`config.mk`:
```
export PLATFORM = ihp-sg13g2
export DESIGN_NAME = mem_arbiter_flat
export DESIGN_NICKNAME = d
export VERILOG_FILES = /design/src/rtl/mem_arbiter_if.sv /design/src/rtl/mem_arbiter.sv /design/src/flat_wrapper.sv
export SDC_FILE = /design/constraint.sdc
export NUM_CORES = 1
export LEC_CHECK = 0
export ABC_CLOCK_PERIOD_IN_PS = 1850
export BUFFER_PORTS_ARGS = -buffer_cell sg13g2_buf_2
export CAP_MARGIN = 20
export CORE_MARGIN = 20
export CORE_UTILIZATION = 34
export CTS_BUF_LIST = sg13g2_buf_16
export CTS_CLUSTER_SIZE = 7
export DETAILED_ROUTE_END_ITERATION = 10
export PLACE_DENSITY = 0.91
export SYNTH_ARGS = -nofsm -noshare
export SYNTH_HDL_FRONTEND = slang
export SYNTH_SLANG_ARGS = --single-unit
```
`constraint.sdc`:
```
create_clock -name CLK -period 1.85 [get_ports CLK]
set_input_delay 0.2775 -clock CLK [delete_from_list [all_inputs] [get_ports CLK]]
set_output_delay 0.2775 -clock CLK [all_outputs]
set_load 0.01 [all_outputs]
```
`src/rtl/mem_arbiter_if.sv`:
```
// Cache-pair / RAM bus bundle shared by the memory arbiter.
// The arbiter takes the slave side; the cache/RAM environment takes the master side.
interface mem_arbiter_if;
    logic        iREN;
    logic [31:0] iaddr;
    logic        iwait;
    logic [31:0] iload;
    logic        dREN;
    logic        dWEN;
    logic [31:0] daddr;
    logic [31:0] dstore;
    logic        dwait;
    logic [31:0] dload;
    logic        ramREN;
    logic        ramWEN;
    logic [31:0] ramaddr;
    logic [31:0] ramstore;
    logic [31:0] ramload;
    logic [1:0]  ramstate;
    logic        err;

    modport slave (
        input  iREN, iaddr,
        input  dREN, dWEN, daddr, dstore,
        input  ramload, ramstate,
        output iwait, iload,
        output dwait, dload,
        output ramREN, ramWEN, ramaddr, ramstore,
        output err
    );

    modport master (
        output iREN, iaddr,
        output dREN, dWEN, daddr, dstore,
        output ramload, ramstate,
        input  iwait, iload,
        input  dwait, dload,
        input  ramREN, ramWEN, ramaddr, ramstore,
        input  err
    );
endinterface

```
`src/rtl/mem_arbiter.sv`:
```
// Round-robin icache/dcache arbiter in front of the single-port RAM,
// with a watchdog that aborts RAM accesses that never complete.
module mem_arbiter #(
    parameter int TIMEOUT = 64,
    parameter int CW      = 7
) (
    input  logic          CLK,
    input  logic          RST,
    mem_arbiter_if.slave  bus
);
    typedef enum logic [1:0] {
        IDLE  = 2'd0,
        ISERV = 2'd1,
        DSERV = 2'd2
    } state_t;

    localparam logic [1:0]    RS_ACCESS = 2'd2;
    localparam logic [1:0]    RS_ERROR  = 2'd3;
    localparam logic [CW-1:0] WD_LAST   = CW'(TIMEOUT - 1);

    state_t        r_state;
    state_t        w_next;
    logic          r_last_d;
    logic [CW-1:0] r_wdog;
    logic          r_err;

    logic          w_ipend;
    logic          w_dpend;
    logic          w_access;
    logic          w_error;
    logic          w_expire;
    logic          w_set_err;

    logic          w_iwait;
    logic          w_dwait;
    logic [31:0]   w_iload;
    logic [31:0]   w_dload;
    logic          w_ramREN;
    logic          w_ramWEN;
    logic [31:0]   w_ramaddr;
    logic [31:0]   w_ramstore;

    assign w_ipend  = bus.iREN;
    assign w_dpend  = bus.dREN | bus.dWEN;
    assign w_access = (bus.ramstate == RS_ACCESS);
    assign w_error  = (bus.ramstate == RS_ERROR);
    assign w_expire = (r_wdog == WD_LAST);

    always_comb begin
        w_next     = r_state;
        w_set_err  = 1'b0;
        w_iwait    = 1'b1;
        w_dwait    = 1'b1;
        w_iload    = '0;
        w_dload    = '0;
        w_ramREN   = 1'b0;
        w_ramWEN   = 1'b0;
        w_ramaddr  = '0;
        w_ramstore = '0;
        unique case (r_state)
            IDLE: begin
                // D wins a tie unless it was the last one served
                if (w_dpend && (!w_ipend || !r_last_d)) begin
                    w_next = DSERV;
                end else if (w_ipend) begin
                    w_next = ISERV;
                end
            end
            ISERV: begin
                w_ramREN  = bus.iREN;
                w_ramaddr = bus.iaddr;
                if (!w_ipend) begin
                    w_next = IDLE;
                end else if (w_access) begin
                    w_iwait = 1'b0;
                    w_iload = bus.ramload;
                    w_next  = IDLE;
                end else if (w_error || w_expire) begin
                    w_set_err = 1'b1;
                    w_next    = IDLE;
                end
            end
            DSERV: begin
                w_ramWEN   = bus.dWEN;
                w_ramREN   = bus.dREN & ~bus.dWEN;
                w_ramaddr  = bus.daddr;
                w_ramstore = bus.dstore;
                if (!w_dpend) begin
                    w_next = IDLE;
                end else if (w_access) begin
                    w_dwait = 1'b0;
                    w_dload = bus.ramload;
                    w_next  = IDLE;
                end else if (w_error || w_expire) begin
                    w_set_err = 1'b1;
                    w_next    = IDLE;
                end
            end
            default: begin
                w_next = IDLE;
            end
        endcase
    end

    always_ff @(posedge CLK) begin
        if (RST) begin
            r_state  <= IDLE;
            r_last_d <= 1'b0;
            r_wdog   <= '0;
            r_err    <= 1'b0;
        end else begin
            r_state <= w_next;
            if (w_set_err) begin
                r_err <= 1'b1;
            end
            // wdog is held at zero in IDLE so every grant starts fresh
            if (r_state == IDLE) begin
                r_wdog <= '0;
                if (w_next != IDLE) begin
                    r_last_d <= (w_next == DSERV);
                end
            end else if (!w_access) begin
                r_wdog <= r_wdog + CW'(1);
            end
        end
    end

    assign bus.iwait    = w_iwait;
    assign bus.iload    = w_iload;
    assign bus.dwait    = w_dwait;
    assign bus.dload    = w_dload;
    assign bus.ramREN   = w_ramREN;
    assign bus.ramWEN   = w_ramWEN;
    assign bus.ramaddr  = w_ramaddr;
    assign bus.ramstore = w_ramstore;
    assign bus.err      = r_err;
endmodule
```
`src/flat_wrapper.sv`:
```
// flat-port wrapper written by rule: the top's interface ports become plain ports
module mem_arbiter_flat 
#(
    parameter int TIMEOUT = 64,
    parameter int CW      = 7
)
  (CLK, RST, bus_iREN, bus_iaddr, bus_dREN, bus_dWEN, bus_daddr, bus_dstore, bus_ramload, bus_ramstate, bus_iwait, bus_iload, bus_dwait, bus_dload, bus_ramREN, bus_ramWEN, bus_ramaddr, bus_ramstore, bus_err);
  mem_arbiter_if bus_i ();
  input  logic CLK;
  input  logic RST;
  input wire logic [$bits(bus_i.iREN)-1:0] bus_iREN;
  input wire logic [$bits(bus_i.iaddr)-1:0] bus_iaddr;
  input wire logic [$bits(bus_i.dREN)-1:0] bus_dREN;
  input wire logic [$bits(bus_i.dWEN)-1:0] bus_dWEN;
  input wire logic [$bits(bus_i.daddr)-1:0] bus_daddr;
  input wire logic [$bits(bus_i.dstore)-1:0] bus_dstore;
  input wire logic [$bits(bus_i.ramload)-1:0] bus_ramload;
  input wire logic [$bits(bus_i.ramstate)-1:0] bus_ramstate;
  output wire logic [$bits(bus_i.iwait)-1:0] bus_iwait;
  output wire logic [$bits(bus_i.iload)-1:0] bus_iload;
  output wire logic [$bits(bus_i.dwait)-1:0] bus_dwait;
  output wire logic [$bits(bus_i.dload)-1:0] bus_dload;
  output wire logic [$bits(bus_i.ramREN)-1:0] bus_ramREN;
  output wire logic [$bits(bus_i.ramWEN)-1:0] bus_ramWEN;
  output wire logic [$bits(bus_i.ramaddr)-1:0] bus_ramaddr;
  output wire logic [$bits(bus_i.ramstore)-1:0] bus_ramstore;
  output wire logic [$bits(bus_i.err)-1:0] bus_err;
  assign bus_i.iREN = bus_iREN;
  assign bus_i.iaddr = bus_iaddr;
  assign bus_i.dREN = bus_dREN;
  assign bus_i.dWEN = bus_dWEN;
  assign bus_i.daddr = bus_daddr;
  assign bus_i.dstore = bus_dstore;
  assign bus_i.ramload = bus_ramload;
  assign bus_i.ramstate = bus_ramstate;
  assign bus_iwait = bus_i.iwait;
  assign bus_iload = bus_i.iload;
  assign bus_dwait = bus_i.dwait;
  assign bus_dload = bus_i.dload;
  assign bus_ramREN = bus_i.ramREN;
  assign bus_ramWEN = bus_i.ramWEN;
  assign bus_ramaddr = bus_i.ramaddr;
  assign bus_ramstore = bus_i.ramstore;
  assign bus_err = bus_i.err;
  mem_arbiter #(.TIMEOUT(TIMEOUT), .CW(CW)) u_core (.CLK(CLK), .RST(RST), .bus(bus_i));
endmodule
```
`ihp-sg13g2_excerpts/config.mk`:
```
# From ihp-sg13g2/config.mk (excerpt)
# A value set with ?= is a default, which the design's own settings replace.
export DONT_USE_CELLS += \
sg13g2_lgcp_1 \
sg13g2_sighold \
sg13g2_slgcp_1 \
sg13g2_dfrbp_2
export IO_PLACER_V ?= Metal2
export IO_PLACER_H ?= Metal3
export CORE_MARGIN ?= 17.5
export PLACE_DENSITY ?= 0.65
export MIN_ROUTING_LAYER    ?= Metal2
export MAX_ROUTING_LAYER    ?= Metal5
```
`ihp-sg13g2_excerpts/tech.lef`:
```
# From ihp-sg13g2/lef/sg13g2_tech.lef (excerpt)
LAYER Metal1
  TYPE ROUTING ;
  DIRECTION HORIZONTAL ;
  PITCH 0.42 ;
  WIDTH 0.16 ;
END Metal1
LAYER Metal2
  TYPE ROUTING ;
  DIRECTION VERTICAL ;
  PITCH 0.48 ;
  WIDTH 0.20 ;
END Metal2
LAYER Metal3
  TYPE ROUTING ;
  DIRECTION HORIZONTAL ;
  PITCH 0.42 ;
  WIDTH 0.20 ;
END Metal3
LAYER Metal4
  TYPE ROUTING ;
  DIRECTION VERTICAL ;
  PITCH 0.48 ;
  WIDTH 0.20 ;
END Metal4
LAYER Metal5
  TYPE ROUTING ;
  DIRECTION HORIZONTAL ;
  PITCH 0.42 ;
  WIDTH 0.20 ;
END Metal5
# From ihp-sg13g2/lef/sg13g2_stdcell.lef (excerpt)
SITE CoreSite
  CLASS CORE ;
  SIZE 0.48 BY 3.78 ;
END CoreSite
```
`ihp-sg13g2_excerpts/setRC.tcl`:
```
# From ihp-sg13g2/setRC.tcl (excerpt)
# kohm/um and pF/um, for estimates until the routed wires are extracted.
set_layer_rc -layer Metal2 -resistance 2.53519E-03 -capacitance 1.69121E-04
set_layer_rc -layer Metal3 -resistance 1.54329E-03 -capacitance 1.82832E-04
set_layer_rc -layer Metal4 -resistance 6.31424E-04 -capacitance 1.66454E-04
set_layer_rc -layer Metal5 -resistance 6.84051E-04 -capacitance 8.57431E-05
set_wire_rc -signal -resistance 2.07259E-03 -capacitance 1.73072E-04
set_wire_rc -clock -resistance 2.48603E-03 -capacitance 1.44812E-04
```
`ihp-sg13g2_excerpts/cells.lib`:
```
/* Excerpt of the cell library that the flow read, with its values unchanged. It holds, for a
   selection of cell families, the type with the most instances after synthesis (run 1). It also
   covers part of the worst setup path after layout (run 1). Delay tables are given for some arcs of
   that path. Further tables are examples, with their first few index points only. Other cells,
   attributes and tables are omitted. */
/* ihp-sg13g2/lib/sg13g2_stdcell_typ_1p20V_25C.lib */
library (sg13g2_stdcell_typ_1p20V_25C) {
  delay_model : table_lookup;
  capacitive_load_unit (1,pf);
  leakage_power_unit : "1pW";
  time_unit : "1ns";
  voltage_unit : "1V";
  nom_temperature : 25;
  nom_voltage : 1.2;
  operating_conditions (sg13g2_stdcell_typ_1p20V_25C) {
    process : 1;
    temperature : 25;
    voltage : 1.2;
  }
  power_lut_template (POWER_7x7ds1) {
    variable_1 : input_transition_time;
    variable_2 : total_output_net_capacitance;
  }
  lu_table_template (TIMING_DELAY_7x7ds1) {
    variable_1 : input_net_transition;
    variable_2 : total_output_net_capacitance;
  }
  cell (sg13g2_a22oi_1) {
    area : 10.8486;
    cell_leakage_power : 138.865;
    pin (Y) {
      direction : "output";
      function : "!((A1*A2)+(B1*B2))";
      internal_power () {
        related_pin : "B2";
        rise_power (POWER_7x7ds1) {
          index_1 ("0.0186, 0.0966");
          index_2 ("0.001, 0.0234, 0.039");
          values ( \
            "0.00281697, 0.00308297, 0.00307013", \
            "0.0025287, 0.00283682, 0.00290259" \
          );
        }
      }
    }
    pin (A1) {
      direction : "input";
      capacitance : 0.00310361;
      rise_capacitance : 0.00308057;
      fall_capacitance : 0.00312665;
    }
    pin (A2) {
      direction : "input";
      capacitance : 0.00309569;
      rise_capacitance : 0.00314706;
      fall_capacitance : 0.00304433;
    }
    pin (B1) {
      direction : "input";
      capacitance : 0.00303787;
      rise_capacitance : 0.00317505;
      fall_capacitance : 0.0029007;
    }
    pin (B2) {
      direction : "input";
      capacitance : 0.00301539;
      rise_capacitance : 0.00307879;
      fall_capacitance : 0.002952;
    }
  }
  cell (sg13g2_and2_1) {
    area : 9.072;
    cell_leakage_power : 137.61;
    pin (X) {
      direction : "output";
      function : "(A*B)";
      internal_power () {
        related_pin : "B";
        rise_power (POWER_7x7ds1) {
          index_1 ("0.0186, 0.0966");
          index_2 ("0.001, 0.0234, 0.039");
          values ( \
            "0.00794628, 0.00835555, 0.00835794", \
            "0.00769558, 0.00806195, 0.00815991" \
          );
        }
      }
    }
    pin (A) {
      direction : "input";
      capacitance : 0.00254256;
      rise_capacitance : 0.00254437;
      fall_capacitance : 0.00254074;
    }
    pin (B) {
      direction : "input";
      capacitance : 0.00253612;
      rise_capacitance : 0.0025895;
      fall_capacitance : 0.00248274;
    }
  }
  cell (sg13g2_buf_1) {
    area : 7.2576;
    cell_leakage_power : 110.317;
    pin (X) {
      direction : "output";
      function : "A";
      timing () {
        related_pin : "A";
        timing_sense : positive_unate;
        timing_type : combinational;
        cell_rise (TIMING_DELAY_7x7ds1) {
          index_1 ("0.0186, 0.0966, 0.174, 0.3294, 0.6408, 1.263, 2.5074");
          index_2 ("0.001, 0.0234, 0.039, 0.0648, 0.108, 0.18, 0.3");
          values ( \
            "0.0497009, 0.115315, 0.158891, 0.230819, 0.350969, 0.551218, 0.884669", \
            "0.0829743, 0.149228, 0.192875, 0.26469, 0.385024, 0.585176, 0.91895", \
            "0.103788, 0.170779, 0.214343, 0.286279, 0.406452, 0.606907, 0.940268", \
            "0.132908, 0.202704, 0.246186, 0.317797, 0.437829, 0.63809, 0.971759", \
            "0.172056, 0.249008, 0.292117, 0.363637, 0.483223, 0.683356, 1.01661", \
            "0.224761, 0.315172, 0.358203, 0.429152, 0.5489, 0.747993, 1.08054", \
            "0.295565, 0.406667, 0.45348, 0.525325, 0.64542, 0.845755, 1.1786" \
          );
        }
      }
    }
    pin (A) {
      direction : "input";
      capacitance : 0.00226339;
      rise_capacitance : 0.00229273;
      fall_capacitance : 0.00223405;
    }
  }
  cell (sg13g2_inv_1) {
    area : 5.4432;
    cell_leakage_power : 63.0032;
    pin (Y) {
      direction : "output";
      function : "!(A)";
      timing () {
        related_pin : "A";
        timing_sense : negative_unate;
        timing_type : combinational;
        cell_fall (TIMING_DELAY_7x7ds1) {
          index_1 ("0.0186, 0.0966, 0.174, 0.3294, 0.6408, 1.263, 2.5074");
          index_2 ("0.001, 0.0234, 0.039, 0.0648, 0.108, 0.18, 0.3");
          values ( \
            "0.0198838, 0.0721482, 0.106608, 0.163526, 0.258838, 0.417664, 0.68239", \
            "0.0396842, 0.11785, 0.155482, 0.21366, 0.309006, 0.467732, 0.732414", \
            "0.0504068, 0.151895, 0.196172, 0.259858, 0.357974, 0.517016, 0.781368", \
            "0.0639681, 0.20284, 0.259958, 0.33725, 0.447722, 0.613551, 0.87889", \
            "0.0825663, 0.278092, 0.355484, 0.457674, 0.59548, 0.788178, 1.07181", \
            "0.10692, 0.382434, 0.493138, 0.633677, 0.820791, 1.06594, 1.40599", \
            "0.138582, 0.518518, 0.678865, 0.883179, 1.1421, 1.4823, 1.92415" \
          );
        }
      }
    }
    pin (A) {
      direction : "input";
      capacitance : 0.00286745;
      rise_capacitance : 0.0029192;
      fall_capacitance : 0.00281571;
    }
  }
}
```
# Use of the excerpt's cells after synthesis (run 1)
# synth_cells_by_type
cell_type	n	total_area_um2
and2_1	97	880.0
inv_1	39	212.3
a22oi_1	32	347.2
buf_1	12	87.1
types not in the excerpt (23)	67	1144.9
total	247	2671.4

# Cell delays on the worst setup path of the routed design (run 1)
# Loads are pin plus wire capacitance. Wire resistance can move a delay away from a plain table lookup.
# layout_path_start
path_kind	register to output
launch_clock_arrival_ns	0.1195
# layout_arcs
cell_type	arc	edge_in_out	wire_delay_in_ns	in_slew_ns	load_cap_pF	cell_delay_ns	out_arrival_ns
dfrbpq_1	CLK->Q	rise->rise	0.0000	0.0207	0.0218	0.2179	0.3374
inv_1	A->Y	rise->fall	0.0003	0.0958	0.0075	0.0621	0.3998
nor2_1	A->Y	fall->rise	0.0000	0.0424	0.0285	0.2114	0.6112
buf_1	A->X	rise->rise	0.0002	0.2458	0.0268	0.1950	0.8064
buf_1	A->X	rise->rise	0.0002	0.1166	0.0396	0.1997	1.0063
a22oi_1	A2->Y	rise->fall	0.0006	0.1668	0.0050	0.1176	1.1245
inv_1	A->Y	fall->rise	0.0000	0.0706	0.0033	0.0415	1.1661
buf_2	A->X	rise->rise	0.0000	0.0316	0.0171	0.0868	1.2529
# layout_path_end
arrival_time_ns	1.2533
t_required_ns	1.5725
slack_ns	0.3192

==> summary.txt, run 1 <==
CRITICAL PATH
----------------------------------------------------------------------------------------------------
Element type at the critical path end                                                    output port
RR Endpoint                                                                             u_core.bus.err
Worst-path fanout max                                                                              8
Reg-to-reg startpoint                                                                   u_core.r_wdog[1]
Data arrival time of the critical path                                                       1250 ps
Cell count along the critical path                                                                 7
Worst R2R Setup Slack                                                                         790 ps
Largest stage delay on the critical path                                                      220 ps
Number of buffers and inverters on the critical path                                               5
Length in cells of the worst reg-to-reg path                                                       4
Worst setup path category                                                                    reg2out
Category of cells accounting for the largest share of critical-path delay               buffers and inverters
Cell-by-cell listing of the critical path                                               inv_1 > nor2_1 > buf_1 > buf_1 > a22oi_1 > inv_1 > buf_2
Category of the worst setup path launch point                                              flip-flop
Data required time at the worst endpoint                                                     1570 ps
CP max-delay cell                                                                       sg13g2_dfrbpq_1

SYNTH
----------------------------------------------------------------------------------------------------
Gate count of the mapped netlist                                                                 247
Number of distinct library cells after synthesis                                                  27
Synth Area per Inst                                                                      10.82 sq um
Cell Area, Synth                                                                          2673 sq um
Post-synthesis sequential element count                                                           11
Ys Warns                                                                                           1
Fraction of the yosys area taken by sequential cells                                          20.17%

CTS
----------------------------------------------------------------------------------------------------
Post-CTS setup buffer count                                                                        0
Number of buffers between clock root and the deepest sink                                          2
Clock tree root buffer cell                                                             sg13g2_buf_16
TritonCTS clock tree                                                                            done
H-tree level count                                                                                 1
Number of resized instances in the post-cts repair step                                            0
Count of hold-fix buffers inserted at cts                                                          0
Total number of clock tree sinks                                                                  11
Clock-pin slew reported for the worst setup and hold paths after clock tree synthesis          20 ps
Clock latency of the later-clocked register in the worst-skew pair                            120 ps
CTS buffer count                                                                                   3

POWER
----------------------------------------------------------------------------------------------------
Standby leakage power                                                                       165.6 nW
Power per unit of standard cell area                                                    210.9 nW/um^2
Switching part of the total power                                                             28.30%
Power dissipated by switching net loads                                                    0.3168 mW
Part of the total power dissipated in the clock network                                        28.0%
Peak supply drop                                                                             4067 uV
Fraction of power consumed by combinational cells                                              41.1%
Pwr Total                                                                                   1.119 mW
Sequential Power Share                                                                         30.9%
Internal Pwr Total                                                                         0.8022 mW

HOLD PATH
----------------------------------------------------------------------------------------------------
Cell count of the worst hold path                                                                  2
Endpoint, Worst Hold                                                                    u_core.bus.err
Hold path startpoint                                                                    u_core.bus.err
Type of the worst min-delay path                                                             reg2reg

FINISH
----------------------------------------------------------------------------------------------------
Number of antenna cells inserted                                                                   0
Post-route core utilization                                                                   72.26%
Synth-to-layout area growth                                                                   98.57%
Fraction of layout instances using a drive strength above 1                                   51.21%
Final Instance Count excl. Fillers                                                               535
Count of nets after finishing                                                                    671
Post-Layout Inst Area                                                                     5307 sq um

JOB
----------------------------------------------------------------------------------------------------
Maximum Capacitance Violations                                                                     0

RUN STATUS
----------------------------------------------------------------------------------------------------
Run status                                                                              finished, final reports clean

PLACE
----------------------------------------------------------------------------------------------------
Post-DP Area                                                                              5166 sq um
Post-place setup slack                                                                      381.5 ps
Estimated wirelength of the detail-placed design                                           14,940 um
Placed cell count                                                                                531
Port bufs                                                                                        267
Placer Congestion                                                                             0.5533

DIE
----------------------------------------------------------------------------------------------------
Die area                                                                                16,550 sq um
Row count                                                                                         22
I/O pin count                                                                                    268
Die outline width                                                                           128.7 um
DIE HEIGHT                                                                                  128.7 um
Tap cells                                                                                          0
Placeable core area                                                                       7345 sq um
Effective utilization at floorplan                                                            36.39%

TIMING
----------------------------------------------------------------------------------------------------
Setup Viol. Count Final                                                                            0
Worst-case hold slack                                                                       294.7 ps
Pins over their fanout limit                                                                       0
Slew at the pin with the worst max-slew slack                                               266.8 ps
Final Hold Violating Endpoints                                                                     0
Worst-case setup margin in the final layout                                                 319.2 ps
Sum Neg Setup Slack                                                                             0 ps
Maximum clock frequency                                                                   0.6533 GHz
Final slew viol count                                                                              0
Unrepaired setup endpoints after global routing                                                false
Clock Skews                                                                                0.2189 ps
Normalized max-slew margin                                                                    89.36%
Part of the cycle the worst path needs                                                        82.74%
Time the final worst path needs with I/O delays and setup                                    1531 ps

DRT
----------------------------------------------------------------------------------------------------
Final antenna-violating net count                                                                  0
Total wire length                                                                          16,270 um
Count of TritonRoute iterations in the first routing pass                                          4
Avg WL per Cell                                                                             30.42 um
Overall via count from detail_route                                                            2,727
Initial detailed-routing violation count                                                         196
Number of vias per cell after detailed routing                                                 5.097
# DRC                                                                                              0

GLOBAL ROUTING
----------------------------------------------------------------------------------------------------
Overall track demand over capacity in global routing                                          12.59%
Wire length of the first global-routing pass                                               21,770 um
Number of global-route vias before repair                                                      2,520
Maximum number of pins on one net before global-route repair                                       9
Total grt overflow                                                                                 0
Initial antenna violation count                                                                    0

[Yosys cell counts (all sizes together)]
master	count	area, sq um
a21o	1	12.70
a21oi	2	18.14
a22oi	32	347.2
and2	97	880.0
buf	17	176.0
dfrbpq	11	538.9
inv	39	212.3
nand2	2	14.52
nand2b	3	38.10
nand3	2	18.14
nand3b	2	25.40
nand4	4	43.55
nor2	13	97.98
nor2b	3	27.22
nor3	3	34.47
nor4	1	10.89
o21ai	5	45.36
or2	1	9.072
or3	1	12.70
tiehi	1	7.258
xnor2	4	58.06
xor2	3	43.55
[worst max path at each step]
stage | end | slack [ps] | from
global route | bus_ramaddr[16] | 160 | u_core.r_state[1]
floorplan | bus_dload[22] | 660 | bus_ramstate[0]
global placement | bus_dload[8] | 420 | bus_ramstate[0]
detailed placement | bus_dload[5] | 380 | bus_ramstate[0]
finish | bus_ramaddr[25] | 320 | u_core.r_state[1]
CTS | bus_ramaddr[23] | 330 | u_core.r_state[1]
[power by group through the flow]
stage | clock network (mW) | registers, mW | logic (mW)
final | 0.313 | 0.346 | 0.460
after global routing | 0.328 | 0.347 | 0.494
after CTS | 0.318 | 0.346 | 0.457
after floorplan | 0 | 0.347 | 0.192
after global placement | 0 | 0.347 | 0.439
after detailed placement | 0 | 0.348 | 0.454
[flip-flops by register name, summed over array words and instances (netlist names)]
name and cells:
u_core.bus.err 1, u_core.r_wdog 7, u_core.r_state 2, u_core.r_last_d 1
[layer usage]
metal   up-vias  GRT usage [%]  routed length (um)
Metal5        -              0                   0
Metal4        0              0                 583
Metal3      101          16.97                6245
Metal2     1270          35.75                9446
Metal1     1356              -                   -
[worst reg2reg max path: cells and delay by family (launching register included)]
family | cells | stage delay, ps
AOI/OAI and AO/OA | 2 | 320
and+or+nand+nor | 2 | 410
DFF | 1 | 220
[logic make-up (layout without fill, tap and decap cells)]
kind of cell,Yosys count,in the layout,share of synthesized area (%)
and+or+nand+nor,132,132,45.37
buffers and inverters,56,334,14.53
AOI/OAI and AO/OA,40,40,15.85
DFF,11,11,20.17
xor gates and xnor gates,7,7,3.803
other,1,11,0.2717
[layout make-up]
type / instances / area, sq um
Timing Repair Buffer: 291 / 2596
Fill cell: 408 / 2038
Multi-Input combinational cell: 179 / 1738
Sequential cell: 11 / 538.9
Inverter: 39 / 212.3
Clock buffer: 3 / 136.1
Tie cell: 11 / 79.83
Clock inverter: 1 / 5.443
[layout by cell type, fill, tap and decap left out, drive strengths merged]
| cell | Yosys | layout |
|---|---|---|
| buf | 17 | 294 |
| and2 | 97 | 97 |
| inv | 39 | 40 |
| a22oi | 32 | 32 |
| nor2 | 13 | 13 |
| dfrbpq | 11 | 11 |
| tiehi | 1 | 11 |
| o21ai | 5 | 5 |
| xnor2 | 4 | 4 |
| nand4 | 4 | 4 |
| nor2b | 3 | 3 |
| xor2 | 3 | 3 |
| nand2b | 3 | 3 |
| nor3 | 3 | 3 |
| nand3b | 2 | 2 |
| nand3 | 2 | 2 |
| nand2 | 2 | 2 |
| a21oi | 2 | 2 |
| or2 | 1 | 1 |
| or3 | 1 | 1 |
| nor4 | 1 | 1 |
| a21o | 1 | 1 |
Power figures use the tool's default switching activity.
==> run 2: changes to the inputs <==
Settings changed: ABC_AREA from default to 1, ABC_CLOCK_PERIOD_IN_PS 1850 to 1300, CORE_UTILIZATION 34 to 30, PLACE_DENSITY 0.91 to 0.81.
Clock period 1.85 ns to 1.3 ns, I/O delays scaled along.
==> run 2 against run 1 <==
Effect of this change: critical path depth is the same; highest routed layer unchanged; total power is 41% higher; global-route usage down 2.8 points; final cell count is 17% higher; die area up 16%; sequential share of layout area fell by 0.66 points; critical endpoint is now bus_dload[14]; flip-flop and latch count unchanged; synthesized area rose by 9.6%; wire length is 8.6% lower; cell area increased by 7.0%; first-iteration DRC count shrank 43%; largest power group unchanged.
==> summary.txt, run 2 <==
GLOBAL ROUTING
----------------------------------------------------------------------------------------------------
Total grt overflow                                                                                 0   unchanged
Maximum number of pins on one net before global-route repair                                       9   unchanged
Initial antenna violation count                                                                    0   unchanged
Overall track demand over capacity in global routing                                          9.828%   was 12.59%
Number of global-route vias before repair                                                      2,681   was 2,520
Wire length of the first global-routing pass                                               20,570 um   was 21,770 um

TIMING
----------------------------------------------------------------------------------------------------
Unrepaired setup endpoints after global routing                                                false   unchanged
Clock Skews                                                                                0.6535 ps   was 0.2189 ps
Final Hold Violating Endpoints                                                                     0   unchanged
Sum Neg Setup Slack                                                                             0 ps   unchanged
Slew at the pin with the worst max-slew slack                                               189.5 ps   was 266.8 ps
Part of the cycle the worst path needs                                                        92.26%
Normalized max-slew margin                                                                    92.44%   was 89.36%
Worst-case hold slack                                                                       227.5 ps   was 294.7 ps
Pins over their fanout limit                                                                       0   unchanged
Final slew viol count                                                                              0   unchanged
Time the final worst path needs with I/O delays and setup                                    1199 ps
Setup Viol. Count Final                                                                            0   unchanged
Maximum clock frequency                                                                   0.8338 GHz

CTS
----------------------------------------------------------------------------------------------------
CTS buffer count                                                                                   3   unchanged
Total number of clock tree sinks                                                                  11   unchanged
Number of buffers between clock root and the deepest sink                                          2   unchanged
Clock-pin slew reported for the worst setup and hold paths after clock tree synthesis          20 ps   about the same
H-tree level count                                                                                 1   unchanged
Clock latency of the later-clocked register in the worst-skew pair                            120 ps   about the same
Clock tree root buffer cell                                                             sg13g2_buf_16   unchanged
TritonCTS clock tree                                                                            done   unchanged

DIE
----------------------------------------------------------------------------------------------------
Row count                                                                                         25   was 22
Die area                                                                                19,270 sq um   was 16,550 sq um
Die outline width                                                                           138.8 um   was 128.7 um
Placeable core area                                                                       9299 sq um   was 7345 sq um
Tap cells                                                                                          0   unchanged
Effective utilization at floorplan                                                            31.51%   was 36.39%
I/O pin count                                                                                    268   unchanged
DIE HEIGHT                                                                                  138.8 um   was 128.7 um

FINISH
----------------------------------------------------------------------------------------------------
Count of nets after finishing                                                                    760   was 671
Largest register FFs                                                                               7   unchanged
Post-Layout Inst Area                                                                     5677 sq um   was 5307 sq um
Post-route core utilization                                                                   61.05%   was 72.26%
Synth-to-layout area growth                                                                   93.75%   was 98.57%
Number of antenna cells inserted                                                                   0   unchanged
Register ranked first by flip-flop count                                                u_core.r_wdog   unchanged
FILL cells                                                                                       556   was 408
Fraction of layout instances using a drive strength above 1                                   45.83%   was 51.21%
Most frequent cells in the layout                                                       sg13g2_buf_2, sg13g2_inv_1, sg13g2_nor2_1, sg13g2_nand2_1   was sg13g2_buf_2, sg13g2_and2_1, sg13g2_inv_1, sg13g2_a22oi_1, sg13g2_buf_1
Top Registers                                                                           u_core.r_wdog: 7 flops, u_core.r_state: 2 flops   unchanged
Leading cell type in the layout, fill and taps excluded                                 sg13g2_buf_2   unchanged

SYNTH
----------------------------------------------------------------------------------------------------
Fraction of synthesized cell area taken by the top area cell type                             18.82%   was 32.94%
Synth Area per Inst                                                                      8.961 sq um   was 10.82 sq um
Cell Area, Synth                                                                          2930 sq um   was 2673 sq um
Ys Warns                                                                                           1   unchanged
Largest cells by area after synthesis                                                   sg13g2_nor2_1, sg13g2_dfrbpq_1, sg13g2_inv_1   was sg13g2_and2_1, sg13g2_dfrbpq_1, sg13g2_a22oi_1
Top FF cell, synth                                                                      sg13g2_dfrbpq_1   unchanged
Post-synthesis sequential element count                                                           11   unchanged
Gate count of the mapped netlist                                                                 327   was 247
Fraction of the yosys area taken by sequential cells                                          18.39%   was 20.17%
Leading area contributor after synthesis                                                sg13g2_nor2_1   was sg13g2_and2_1
Number of distinct library cells after synthesis                                                  25   was 27
Cell with the most instances after synthesis                                            sg13g2_inv_1   was sg13g2_and2_1
Top cell types by occurrence after synthesis                                            sg13g2_inv_1, sg13g2_nor2_1, sg13g2_nand2_1   was sg13g2_and2_1, sg13g2_inv_1, sg13g2_a22oi_1

DRT
----------------------------------------------------------------------------------------------------
Count of TritonRoute iterations in the first routing pass                                          4   unchanged
Avg WL per Cell                                                                             23.83 um   was 30.42 um
Total wire length                                                                          14,870 um   was 16,270 um
# DRC                                                                                              0   unchanged
Final antenna-violating net count                                                                  0   unchanged
Number of vias per cell after detailed routing                                                 4.580   was 5.097
Overall via count from detail_route                                                            2,858   was 2,727
Initial detailed-routing violation count                                                         111   was 196

PLACE
----------------------------------------------------------------------------------------------------
Port bufs                                                                                        267   unchanged
Placer Congestion                                                                             0.6538   was 0.5533
Post-DP Area                                                                              5510 sq um   was 5166 sq um
Estimated wirelength of the detail-placed design                                           13,740 um   was 14,940 um

POWER
----------------------------------------------------------------------------------------------------
Pwr Total                                                                                   1.578 mW   was 1.119 mW
Peak supply drop                                                                             2072 uV   was 4067 uV
Power per unit of standard cell area                                                    278.0 nW/um^2   was 210.9 nW/um^2
Standby leakage power                                                                       265.4 nW   was 165.6 nW

CRITICAL PATH
----------------------------------------------------------------------------------------------------
Element type at the critical path end                                                    output port   unchanged
Worst-path fanout max                                                                              8   unchanged
Data required time at the worst endpoint                                                     1110 ps   was 1570 ps
Worst setup path category                                                                    reg2out   unchanged
Data arrival time of the critical path                                                       1000 ps   was 1250 ps
Length in cells of the worst reg-to-reg path                                                       5   was 4
Category of the worst setup path launch point                                              flip-flop   unchanged
Worst R2R Setup Slack                                                                         390 ps   was 790 ps

RUN STATUS
----------------------------------------------------------------------------------------------------
Run status                                                                              finished, final reports clean   unchanged

JOB
----------------------------------------------------------------------------------------------------
Maximum Capacitance Violations                                                                     0   unchanged

HOLD PATH
----------------------------------------------------------------------------------------------------
Cell count of the worst hold path                                                                  2   unchanged
Type of the worst min-delay path                                                              in2reg   was reg2reg

==> run 2: final cells by class <==
| cell class | instances | area, sq um | area share [%] |
|---|---|---|---|
| Sequential cell | 11 | 538.9 | 9.492 |
| Clock inverter | 1 | 5.443 | 0.09588 |
| Inverter | 81 | 450.0 | 7.926 |
| Timing Repair Buffer | 300 | 2684 | 47.27 |
| Multi-Input combinational cell | 217 | 1784 | 31.42 |
| Tie cell | 11 | 79.83 | 1.406 |
| Clock buffer | 3 | 136.1 | 2.397 |
==> run 2: worst paths after layout <==
check	from	end
max	u_core.r_state[0]	bus_dload[14]
min	RST	u_core.bus.err
max reg2reg	u_core.r_wdog[0]	u_core.r_wdog[5]
min reg2reg	u_core.bus.err	u_core.bus.err
==> run 2: power by group <==
group          switching [mW]  total, mW  internal (mW)
Clock                   0.102      0.440          0.338
Combinational           0.336      0.650          0.313
Sequential            0.00692      0.489          0.482
Total                   0.445       1.58           1.13
==> run 2: metal layers <==
layer	global-route usage [%]	wire, um	vias up
Metal1	-	-	1541
Metal3	17.61	7731	65
Metal4	0	281	0
Metal5	0	0	-
Metal2	22.17	6857	1252
==> run 2: cells by family (layout without fill, tap and decap cells) <==
family                 Yosys count  count (layout)  synth area share, %
AND/OR/NAND/NOR                176             176                47.80
buffers and inverters           98             385                20.50
AO/OA/AOI/OAI                   41              41                13.06
flip-flops                      11              11                18.39
other                            1              11               0.2477
==> run 2: repair_timing <==
action / CTS / global route
hold endpoints to repair: 0 / 0
gates resized for setup: 1 / 5
pin swaps: 0 / 1
hold buffers: 0 / 0
setup buffers: 0 / 1
setup endpoints to repair: 1 / 43
==> run 2: critical path: stages, from the launching register on <==
cell and delay, ps:
sg13g2_dfrbpq_1 190, sg13g2_inv_1 40, sg13g2_nand2_1 80, sg13g2_a21oi_2 110
sg13g2_nand2_2 120, sg13g2_buf_1 160, sg13g2_nor2_1 90, sg13g2_buf_2 100
==> run 2: metrics by stage <==
step	setup WS, ps	instances
detailed placement	119.5	619
global route	0.7360	624
floorplan	395.6	337
CTS	47.04	623
finish	100.6	624
global placement	164.9	619
==> run 3: changes to the inputs <==
Settings changed: RECOVER_POWER from default to 25.
==> run 3 against run 2 <==
Effect of this change: wire length is 0.30% lower; hold slack hardly changed; maximum frequency is 0.83% higher; final cell count stayed put; setup slack better by 9.9 ps; clock-buffer cell count stayed put; flip-flop and latch count stayed put; non-clock buffer count stayed put; sequential power hardly changed; sequential share of layout area is 0.073 points higher; critical endpoint unchanged; largest cell class unchanged; largest power group unchanged.
==> summary.txt, run 3 (same netlist as run 2, synthesis figures left out) <==
RUN STATUS
----------------------------------------------------------------------------------------------------
Run status                                                                              finished, final reports clean   unchanged

CRITICAL PATH
----------------------------------------------------------------------------------------------------
Worst R2R Setup Slack                                                                         270 ps   was 390 ps
Data arrival time of the critical path                                                        990 ps   was 1000 ps
Worst-path fanout max                                                                              8   unchanged
Category of the worst setup path launch point                                              flip-flop   unchanged
Worst setup path category                                                                    reg2out   unchanged
Data required time at the worst endpoint                                                     1110 ps   about the same
Element type at the critical path end                                                    output port   unchanged

CTS
----------------------------------------------------------------------------------------------------
CTS buffer count                                                                                   3   unchanged
Clock latency of the later-clocked register in the worst-skew pair                            120 ps   about the same
Clock-pin slew reported for the worst setup and hold paths after clock tree synthesis          20 ps   about the same
Number of buffers between clock root and the deepest sink                                          2   unchanged
Clock tree root buffer cell                                                             sg13g2_buf_16   unchanged
Count of hold-fix buffers inserted at cts                                                          0   unchanged
TritonCTS clock tree                                                                            done   unchanged
Total number of clock tree sinks                                                                  11   unchanged
H-tree level count                                                                                 1   unchanged

DIE
----------------------------------------------------------------------------------------------------
Placeable core area                                                                       9299 sq um   unchanged
Row count                                                                                         25   unchanged
Effective utilization at floorplan                                                            31.51%   unchanged
Tap cells                                                                                          0   unchanged
Die outline width                                                                           138.8 um   unchanged
Die area                                                                                19,270 sq um   unchanged
DIE HEIGHT                                                                                  138.8 um   unchanged
I/O pin count                                                                                    268   unchanged

TIMING
----------------------------------------------------------------------------------------------------
Final slew viol count                                                                              0   unchanged
Normalized max-slew margin                                                                    86.82%   was 92.44%
Setup Viol. Count Final                                                                            0   unchanged
Clock Skews                                                                                0.5891 ps   was 0.6535 ps
Maximum clock frequency                                                                   0.8407 GHz   was 0.8338 GHz
Part of the cycle the worst path needs                                                        91.50%   was 92.26%
Slew at the pin with the worst max-slew slack                                               330.6 ps   was 189.5 ps
Unrepaired setup endpoints after global routing                                                false   unchanged
Sum Neg Setup Slack                                                                             0 ps   unchanged
Pins over their fanout limit                                                                       0   unchanged
Worst-case setup margin in the final layout                                                 110.5 ps   was 100.6 ps
Final Hold Violating Endpoints                                                                     0   unchanged
Time the final worst path needs with I/O delays and setup                                    1190 ps   was 1199 ps

POWER
----------------------------------------------------------------------------------------------------
Standby leakage power                                                                       265.2 nW   was 265.4 nW
Power per unit of standard cell area                                                    278.8 nW/um^2   was 278.0 nW/um^2
Peak supply drop                                                                             2071 uV   was 2072 uV

FINISH
----------------------------------------------------------------------------------------------------
Number of antenna cells inserted                                                                   0   unchanged
Most frequent cells in the layout                                                       sg13g2_buf_2, sg13g2_inv_1, sg13g2_nor2_1, sg13g2_buf_1, sg13g2_nand2_1   was sg13g2_buf_2, sg13g2_inv_1, sg13g2_nor2_1, sg13g2_nand2_1
Leading cell type in the layout, fill and taps excluded                                 sg13g2_buf_2   unchanged
Top Registers                                                                           u_core.r_wdog: 7 flops, u_core.r_state: 2 flops   unchanged
Largest register FFs                                                                               7   unchanged
Fraction of layout instances using a drive strength above 1                                   42.47%   was 45.83%
Count of nets after finishing                                                                    760   unchanged
Register ranked first by flip-flop count                                                u_core.r_wdog   unchanged
Synth-to-layout area growth                                                                   92.26%   was 93.75%
FILL cells                                                                                       569   was 556

DRT
----------------------------------------------------------------------------------------------------
# DRC                                                                                              0   unchanged
Avg WL per Cell                                                                             23.76 um   was 23.83 um
Initial detailed-routing violation count                                                         145   was 111
Final antenna-violating net count                                                                  0   unchanged
Total wire length                                                                          14,830 um   was 14,870 um
Overall via count from detail_route                                                            2,823   was 2,858
Count of TritonRoute iterations in the first routing pass                                          4   unchanged
Number of vias per cell after detailed routing                                                 4.524   was 4.580

PLACE
----------------------------------------------------------------------------------------------------
Placer Congestion                                                                             0.6538   unchanged
Port bufs                                                                                        267   unchanged
Post-place setup slack                                                                      119.5 ps   unchanged
Estimated wirelength of the detail-placed design                                           13,740 um   unchanged

GLOBAL ROUTING
----------------------------------------------------------------------------------------------------
Total grt overflow                                                                                 0   unchanged
Overall track demand over capacity in global routing                                          9.828%   unchanged
Initial antenna violation count                                                                    0   unchanged
Wire length of the first global-routing pass                                               20,570 um   unchanged
Number of global-route vias before repair                                                      2,681   unchanged
Maximum number of pins on one net before global-route repair                                       9   unchanged

JOB
----------------------------------------------------------------------------------------------------
Maximum Capacitance Violations                                                                     0   unchanged

HOLD PATH
----------------------------------------------------------------------------------------------------
Type of the worst min-delay path                                                              in2reg   unchanged

[run 3: metal layers]
metal | up-vias | share of wire [%] | wire length, um | track usage [%]
Metal3 | 59 | 52 | 7678 | 17.61
Metal2 | 1224 | 47 | 6971 | 22.17
Metal4 | 0 | 1.2 | 176 | 0
Metal1 | 1540 | - | - | -
Metal5 | - | 0 | 0 | 0
[run 3: what timing repair did]
item,4_1_cts,5_1_grt
setup buffers,0,1
resized for setup,1,5
pin swaps,0,1
setup endpoints to repair,1,43
[run 3: final cells by class]
type | instances | area (sq um) | area share [%]
Timing Repair Buffer | 300 | 2647 | 46.99
Multi-Input combinational cell | 217 | 1776 | 31.53
Sequential cell | 11 | 538.9 | 9.565
Inverter | 81 | 450.0 | 7.987
Clock buffer | 3 | 136.1 | 2.415
Tie cell | 11 | 79.83 | 1.417
Clock inverter | 1 | 5.443 | 0.09662
[run 3: worst max-delay path, stage by stage (launching register included)]
cell and delay [ps]:
sg13g2_dfrbpq_1 190, sg13g2_inv_1 40, sg13g2_nand2_1 80, sg13g2_a21oi_2 110
sg13g2_nand2_2 110, sg13g2_buf_1 160, sg13g2_nor2_1 90, sg13g2_buf_2 100
[run 3: where the power goes]
group	switching, mW	internal, mW	total [mW]
registers	0.00700	0.482	0.489
clock network	0.102	0.338	0.440
logic	0.335	0.307	0.642
[run 3: worst paths after layout]
kind / cells past startpoint / to / from
worst min register to register: 2 / u_core.bus.err / u_core.bus.err
worst max register to register: 5 / u_core.r_wdog[5] / u_core.r_wdog[0]
worst max-delay path: 7 / bus_dload[14] / u_core.r_state[0]
worst min-delay path: 2 / u_core.bus.err / RST
[run 3: stage by stage]
stage | util, % | hold slack (ps) | cell area, sq um | std cells | power, mW
6_report | 60.59 | 227.2 | 5634 | 624 | 1.571
3_3_place_gp | 59.26 | 285.5 | 5510 | 619 | 1.113
5_1_grt | 60.59 | 232.0 | 5634 | 624 | 1.641
3_5_place_dp | 59.26 | 289.1 | 5510 | 619 | 1.129
4_1_cts | 60.80 | 222.5 | 5654 | 623 | 1.577
2_1_floorplan | - | 247.7 | 3003 | 337 | 0.7633
